[config.mk]
export PLATFORM = asap7
export DESIGN_NAME = music_sequencer
export DESIGN_NICKNAME = d
export VERILOG_FILES = /design/src/rtl/music_sequencer.sv
export SDC_FILE = /design/constraint.sdc
export NUM_CORES = 1
export LEC_CHECK = 0
export BUFFER_PORTS_ARGS = -buffer_cell BUFx2_ASAP7_75t_R
export CORE_MARGIN = 3
export CORE_UTILIZATION = 35
export CORNER = TC
export CTS_CLUSTER_DIAMETER = 10
export DETAILED_ROUTE_END_ITERATION = 10
export SYNTH_ARGS = -nofsm -noshare
export SYNTH_HDL_FRONTEND = slang
export SYNTH_SLANG_ARGS = --single-unit
[constraint.sdc]
# times in ps, capacitances in fF
create_clock -name clk -period 470 [get_ports clk]
set_clock_uncertainty 15 [all_clocks]
set_input_delay 70.5 -clock clk [delete_from_list [all_inputs] [get_ports clk]]
set_output_delay 70.5 -clock clk [all_outputs]
set_load 2 [all_outputs]
[src/rtl/music_sequencer.sv]
// Song ROM sequencer: steps the ROM address at a fixed tempo and hands each
// fetched note to the tone generator, with pause, restart, loop and end-code.
//
// state   | meaning
// --------+--------------------------------------------------------------
// S_IDLE  | waiting for play, outputs held
// S_FETCH | address stable, ROM registering it
// S_WAIT  | ROM data arrives; sampled on exit
// S_PLAY  | note held for TICKS_PER_BEAT cycles, frozen while play=0
// S_DONE  | song finished, silent until restart or reset
module music_sequencer #(
  parameter int          TICKS_PER_BEAT = 12_500_000,
  parameter int          SONG_LEN       = 200,
  parameter logic [7:0]  END_CODE       = 8'hFF
) (
  input  logic       clk,
  input  logic       rst_n,
  input  logic       play,
  input  logic       restart,
  input  logic       loop_en,
  input  logic [7:0] note_in,
  output logic [7:0] address,
  output logic [7:0] note_out,
  output logic       note_valid,
  output logic       busy,
  output logic       done
);

  localparam int CNT_W = $clog2(TICKS_PER_BEAT);
  localparam logic [CNT_W-1:0] BEAT_LAST = CNT_W'(TICKS_PER_BEAT - 1);
  localparam logic [7:0]       ADDR_LAST = 8'(SONG_LEN - 1);

  localparam logic [2:0] S_IDLE  = 3'd0;
  localparam logic [2:0] S_FETCH = 3'd1;
  localparam logic [2:0] S_WAIT  = 3'd2;
  localparam logic [2:0] S_PLAY  = 3'd3;
  localparam logic [2:0] S_DONE  = 3'd4;

  logic [2:0]       state;
  logic [CNT_W-1:0] beat_cnt;
  logic [7:0]       note_hold;
  logic             beat_last;
  logic             end_hit;

  assign beat_last = (beat_cnt == BEAT_LAST);

  // End of song: terminator read from ROM, or last beat of the last address.
  assign end_hit = ((state == S_WAIT) && (note_in == END_CODE)) ||
                   ((state == S_PLAY) && play && beat_last && (address == ADDR_LAST));

  assign busy = (state == S_FETCH) || (state == S_WAIT) || (state == S_PLAY);
  assign done = (state == S_DONE);

  always_ff @(posedge clk) begin
    if (!rst_n) begin
      state      <= S_IDLE;
      address    <= 8'd0;
      note_out   <= 8'd0;
      note_hold  <= 8'd0;
      note_valid <= 1'b0;
      beat_cnt   <= '0;
    end else begin
      note_valid <= 1'b0;
      if (restart) begin
        address  <= 8'd0;
        beat_cnt <= '0;
        note_out <= 8'd0;
        state    <= play ? S_FETCH : S_IDLE;
      end else if (end_hit) begin
        if (loop_en) begin
          address <= 8'd0;
          state   <= S_FETCH;
        end else begin
          note_out <= 8'd0;
          state    <= S_DONE;
        end
      end else begin
        case (state)
          S_IDLE: begin
            if (play) state <= S_FETCH;
          end
          S_FETCH: begin
            state <= S_WAIT;
          end
          S_WAIT: begin
            note_hold  <= note_in;
            note_out   <= note_in;
            note_valid <= 1'b1;
            beat_cnt   <= '0;
            state      <= S_PLAY;
          end
          S_PLAY: begin
            // Pause silences the output but keeps the note for resume.
            if (!play) begin
              note_out <= 8'd0;
            end else begin
              note_out <= note_hold;
              if (beat_last) begin
                address <= address + 8'd1;
                state   <= S_FETCH;
              end else begin
                beat_cnt <= beat_cnt + CNT_W'(1);
              end
            end
          end
          S_DONE: begin
            state <= S_DONE;
          end
          default: begin
            state <= S_IDLE;
          end
        endcase
      end
    end
  end

endmodule

==> results of run 1 <==
## cell families (layout without fill, tap and decap cells)
family | Yosys count | in the layout | share of synthesized area
DFF | 52 | 52 | 0.3621
xor gates and xnor gates | 4 | 4 | 0.01532
AOI/OAI and AO/OA | 87 | 87 | 0.2340
buffers and inverters | 71 | 91 | 0.09262
and+or+nand+nor | 129 | 129 | 0.2960
## cell type report
class | count | area, µm²
Timing Repair Buffer | 32 | 2.347
Clock buffer | 6 | 0.6269
Fill cell | 584 | 69.15
Tap cell | 78 | 2.274
Multi-Input combinational cell | 220 | 22.83
Sequential cell | 52 | 15.16
Inverter | 51 | 2.231
Clock inverter | 2 | 0.2333
## power by group through the flow
| stage | combinational [mW] | sequential [mW] | clock (mW) |
|---|---|---|---|
| after floorplan | 0.0192 | 0.139 | 0 |
| after global placement | 0.0217 | 0.140 | 0 |
| after detailed placement | 0.0218 | 0.140 | 0 |
| after CTS | 0.0219 | 0.134 | 0.0747 |
| after global routing | 0.0230 | 0.134 | 0.0780 |
| final | 0.0218 | 0.134 | 0.0733 |
## worst max-delay path, cell delays in order, from the launching register on
cell	delay [ps]
DFFHQNx1	71
OR5x1	67
OR5x1	60
OA31x2	34
OAI21x1	69
OA31x2	57
NOR3x1	15
## sequential cells by signal (all words and copies together) (netlist names)
name,cells
note_valid,1
beat_cnt,24
note_hold,8
address,8
note_out,8
state,3
## through the flow
step / power, mW / area (µm²)
final: 0.2290 / 45.71
after floorplan: 0.1578 / 41.87
after global placement: 0.1616 / 44.85
after global routing: 0.2350 / 45.71
after detailed placement: 0.1617 / 44.85
after CTS: 0.2306 / 45.71
## cells in the mapped netlist
cell	number
DFFHQNx1	52
INVx1	51
AND3x1	28
AO21x1	28
AND2x2	18
OA211x2	17
OR3x1	17
NAND2x1	16
BUFx2	15
NOR2x1	13
OA21x2	10
AO32x2	8
AO32x1	7
NOR3x1	7
OAI21x1	7
OR2x2	7
AND5x1	6
OR4x1	6
AND4x1	5
OR5x1	4
AOI21x1	3
BUFx3	3
OA31x2	3
XNOR2x2	3
BUFx6f	2
NAND3x1	2
AO21x2	1
AO31x2	1
AOI211x1	1
OA33x2	1
XOR2x2	1
## metal layers
layer	vias to the layer above	routed length (µm)	GRT usage
M2	1592	326	0.07357
M3	123	387	0.06652
M4	23	86	0.01828
M7	-	0	0
M5	0	22	0.009004
M6	0	0	0
M1	1243	-	-
## worst paths after layout
kind	endpoint	slack, ps	from
worst min register to register	beat_cnt[16]	49	beat_cnt[16]
worst min-delay path	state[2]	24	loop_en
worst max register to register	beat_cnt[14]	78	beat_cnt[0]
worst max-delay path	beat_cnt[14]	78	beat_cnt[0]
## cell usage in the layout, fill, tap and decap left out, types with 3 or more instances in the layout
master    count
OR3x1        17
OAI21x1       7
AND5x1        6
AO21x1       28
OA211x2      17
DFFHQNx1     52
AOI21x1       3
BUFx2        31
BUFx4         5
OA21x2       10
OA31x2        3
NAND2x1      16
NOR3x1        7
AND2x2       18
OR4x1         6
INVx1        51
AO32x1        7
AND3x1       28
AND4x1        5
NOR2x1       13
AO32x2        8
OR5x1         4
OR2x2         7
XNOR2x2       3
==> metrics.yaml, run 1 <==
status: "completed"
diodes: 0
pwr-share-clk: 0.320
avgViaCountPerCell: 6.760
grt_pass1_wl_um: 1305
cts_root_buf: "BUFx4"
layout-drive-gt1-share: 0.3030
drc: 0
netlist_instances: 343
ios: 32
fmax_ghz: 2.554
die_width_um: 16.94
yosys_warnings: 1
fin_hold_ws_ps: 23.76
grt_max_degree: 35
drt_iter0_drc: 106
clk_path_buf_depth: 2
slew_headroom: 0.5358
firstDrtPassIters: 4
p_leak_nw: 39.84
drv_cap: 0
ctsResizeCount: 0
finalNetCount: 375
area_growth_pct: 9.157
postCtsSetupBuffers: 0
clkTransAtPathRegs_ps: 32
grt_use_total: 0.03437
rows: 39
path_class: "reg -> reg"
p_int_mw: 0.1680
cp.required_ps: 511
clock_latency_ps: 61
combPwrFrac: 0.095
hold_viol: 0
dp_hpwl_um: 614.8
syn-num-nets: 356
cts_num_sinks: 52
period_share: 0.8332
totalWireLength_um: 823
cp_max_fo: 18
cts_buffers: 5
synth_top_area_frac: 0.3621
seq_power_share: 0.585
vias: 2981
ys_top_cells_by_area: "DFFHQNx1 (36%), AND3x1 (5.8%), AO21x1 (5.8%)"
min_path_cells: 3
place_congestion: 0.5171
yosysTopAreaCell: "DFFHQNx1"
cp.arrival_ps: 433
worst_slew_pin_slew_ps: 148.5
initial_core_util: 0.3646
utilization: 0.3979
grt_pass1_vias: 2705
hold_class: "in -> reg"
synth-seq-area-share: 0.3621
die_area_um2: 286.9
h-tree-depth: 2
post-place-ws_ps: 81.58
ir_drop_mv: 1.870
r2r_cells: 6
io_buffers: 31
start_kind: "register"
p_sw_mw: 0.06097
sw_frac_of_total: 0.2662
setup_ws_ps: 78.39
dp.cells: 433
wire_per_inst_um: 1.866
stdcell_count: 441
endpoint_kind: "register"
overflow: 0
setup_viol: 0
holdBufCountCts: 0
drv_slew: 0
postRouteAntennaNets: 0
power_per_cell_area_nw_per_um2: 5011
rsz0062_at_grt: "false"
syn_avg_cell_area_um2: 0.1221
netlist_area_um2: 41.87
yosysUniqueCellTypes: 31
cts_tree: "built"
period_minus_slack_ps: 391.6
ys_ff_latch: 52
coreArea_um2: 114.9
die_y_um: 16.94
tns_ps: 0
No activity file was read; power rests on OpenSTA's default activity.
==> run 2: changes to the inputs <==
Clock period 470 ps to 385 ps, I/O delays scaled along.
==> metrics.yaml, run 2 (same netlist as run 1, synthesis figures left out) <==
status: "completed"
cp_num_buf_inv: 0
setup_viol: 0
drc: 0
place_congestion: 0.5233
area_growth_pct: 11.25
vias: 3037
hold_viol: 0
cts_root_buf: "BUFx4"
hold_class: "in -> reg"
stdcell_count: 452
cts_num_sinks: 52
slew_headroom: 0.7781
drt_iter0_drc: 56
cts_buffers: 5
holdBufCountCts: 0
overflow: 0
grt_pass1_wl_um: 1334
clk_path_buf_depth: 2
drv_slew: 0
p_leak_nw: 41.80
diodes: 0
ctsResizeCount: 0
layout-drive-gt1-share: 0.3235
hold_end: "note_hold[4]"
die_area_um2: 286.9
reg2reg_to: "note_out[5]"
cp_slowest_stage_delay_ps: 64
clkTransAtPathRegs_ps: 28
ir_drop_mv: 1.734
worstPathCellList: "OR5x1 -> OR5x1 -> OR3x1 -> OA21x2 -> OAI21x1 -> AO32x2"
rows: 39
post-place-ws_ps: 24.34
dp_hpwl_um: 632
cts_tree: "built"
totalWireLength_um: 837
drv_cap: 0
grt_pass1_vias: 2741
cp_slowest_cell: "DFFHQNx1"
final_cell_mix: "DFFHQNx1 (52), INVx1 (51), BUFx2 (33)"
io_buffers: 31
wire_per_inst_um: 1.852
period_minus_slack_ps: 360.9
dp.cells: 444
cp.arrival_ps: 393
path_class: "reg -> reg"
start_kind: "register"
r2r_setup_slack_ps: 24
avgViaCountPerCell: 6.719
top_register: "beat_cnt"
utilization: 0.4056
total_power_mw: 0.2737
fmax_ghz: 2.771
h-tree-depth: 2
r2r_start: "beat_cnt[3]"
layout_commonest_cell: "DFFHQNx1"
grt_max_degree: 35
die_width_um: 16.94
worst_slew_pin_slew_ps: 71.00
setup_ws_ps: 24.09
postRouteAntennaNets: 0
largest_reg_flops: 24
r2r_cells: 6
min_path_cells: 2
clock_latency_ps: 59
initial_core_util: 0.3646
firstDrtPassIters: 2
grt_use_total: 0.03513
postCtsSetupBuffers: 0
ios: 32
rsz0062_at_grt: "false"
crit_path_frequent_cell: "OR5x1"
cp_max_fo: 12
finalNetCount: 386
coreArea_um2: 114.9
cp.required_ps: 417
tns_ps: 0
min-delay-start: "note_in[4]"
period_share: 0.9374
critPathTopFamily: "simple AND/OR/NAND/NOR gates"
power_per_cell_area_nw_per_um2: 5876
endpoint_kind: "register"
die_y_um: 16.94
==> run 2: changes by cell type in the layout (fill, tap and decap cells not counted) <==
cell   previous run  this run
BUFx3             1        12
BUFx2            31        33
INVx6             2         0
==> run 2: metal layers <==
metal,vias to the layer above,track usage,wire length (µm)
M6,0,0,0
M4,25,0.02005,78
M3,108,0.06590,404
M5,0,0.008311,21
M1,1265,-,-
M2,1639,0.07720,333
M7,-,0,0
==> run 2: final cells by class <==
type	count	area, µm²
Fill cell	593	68.28
Inverter	51	2.231
Timing Repair Buffer	43	3.310
Clock buffer	8	0.7727
Multi-Input combinational cell	220	22.83
Sequential cell	52	15.16
Tap cell	78	2.274
==> run 2: report_power, final <==
group / internal (mW) / switching, mW
clock network: 0.0335 / 0.0489
logic: 0.0127 / 0.0164
registers: 0.161 / 0.000957
==> run 2: metrics by stage <==
stage	hold WS [ps]	cell area [µm²]
floorplan	44.94	41.87
global placement	48.97	45.81
detailed placement	49.71	45.81
CTS	13.92	46.58
global route	11.88	46.58
finish	15.04	46.58
==> run 2: how the worst max path moves through the flow <==
stage	start	endpoint	slack (ps)	cells after the start
after floorplan	beat_cnt[0]	note_out[0]	21	8
after global placement	beat_cnt[3]	note_out[7]	28	6
after detailed placement	beat_cnt[1]	note_out[6]	24	6
after CTS	beat_cnt[3]	note_out[5]	24	6
after global routing	beat_cnt[1]	note_out[5]	15	6
final	beat_cnt[3]	note_out[5]	24	6
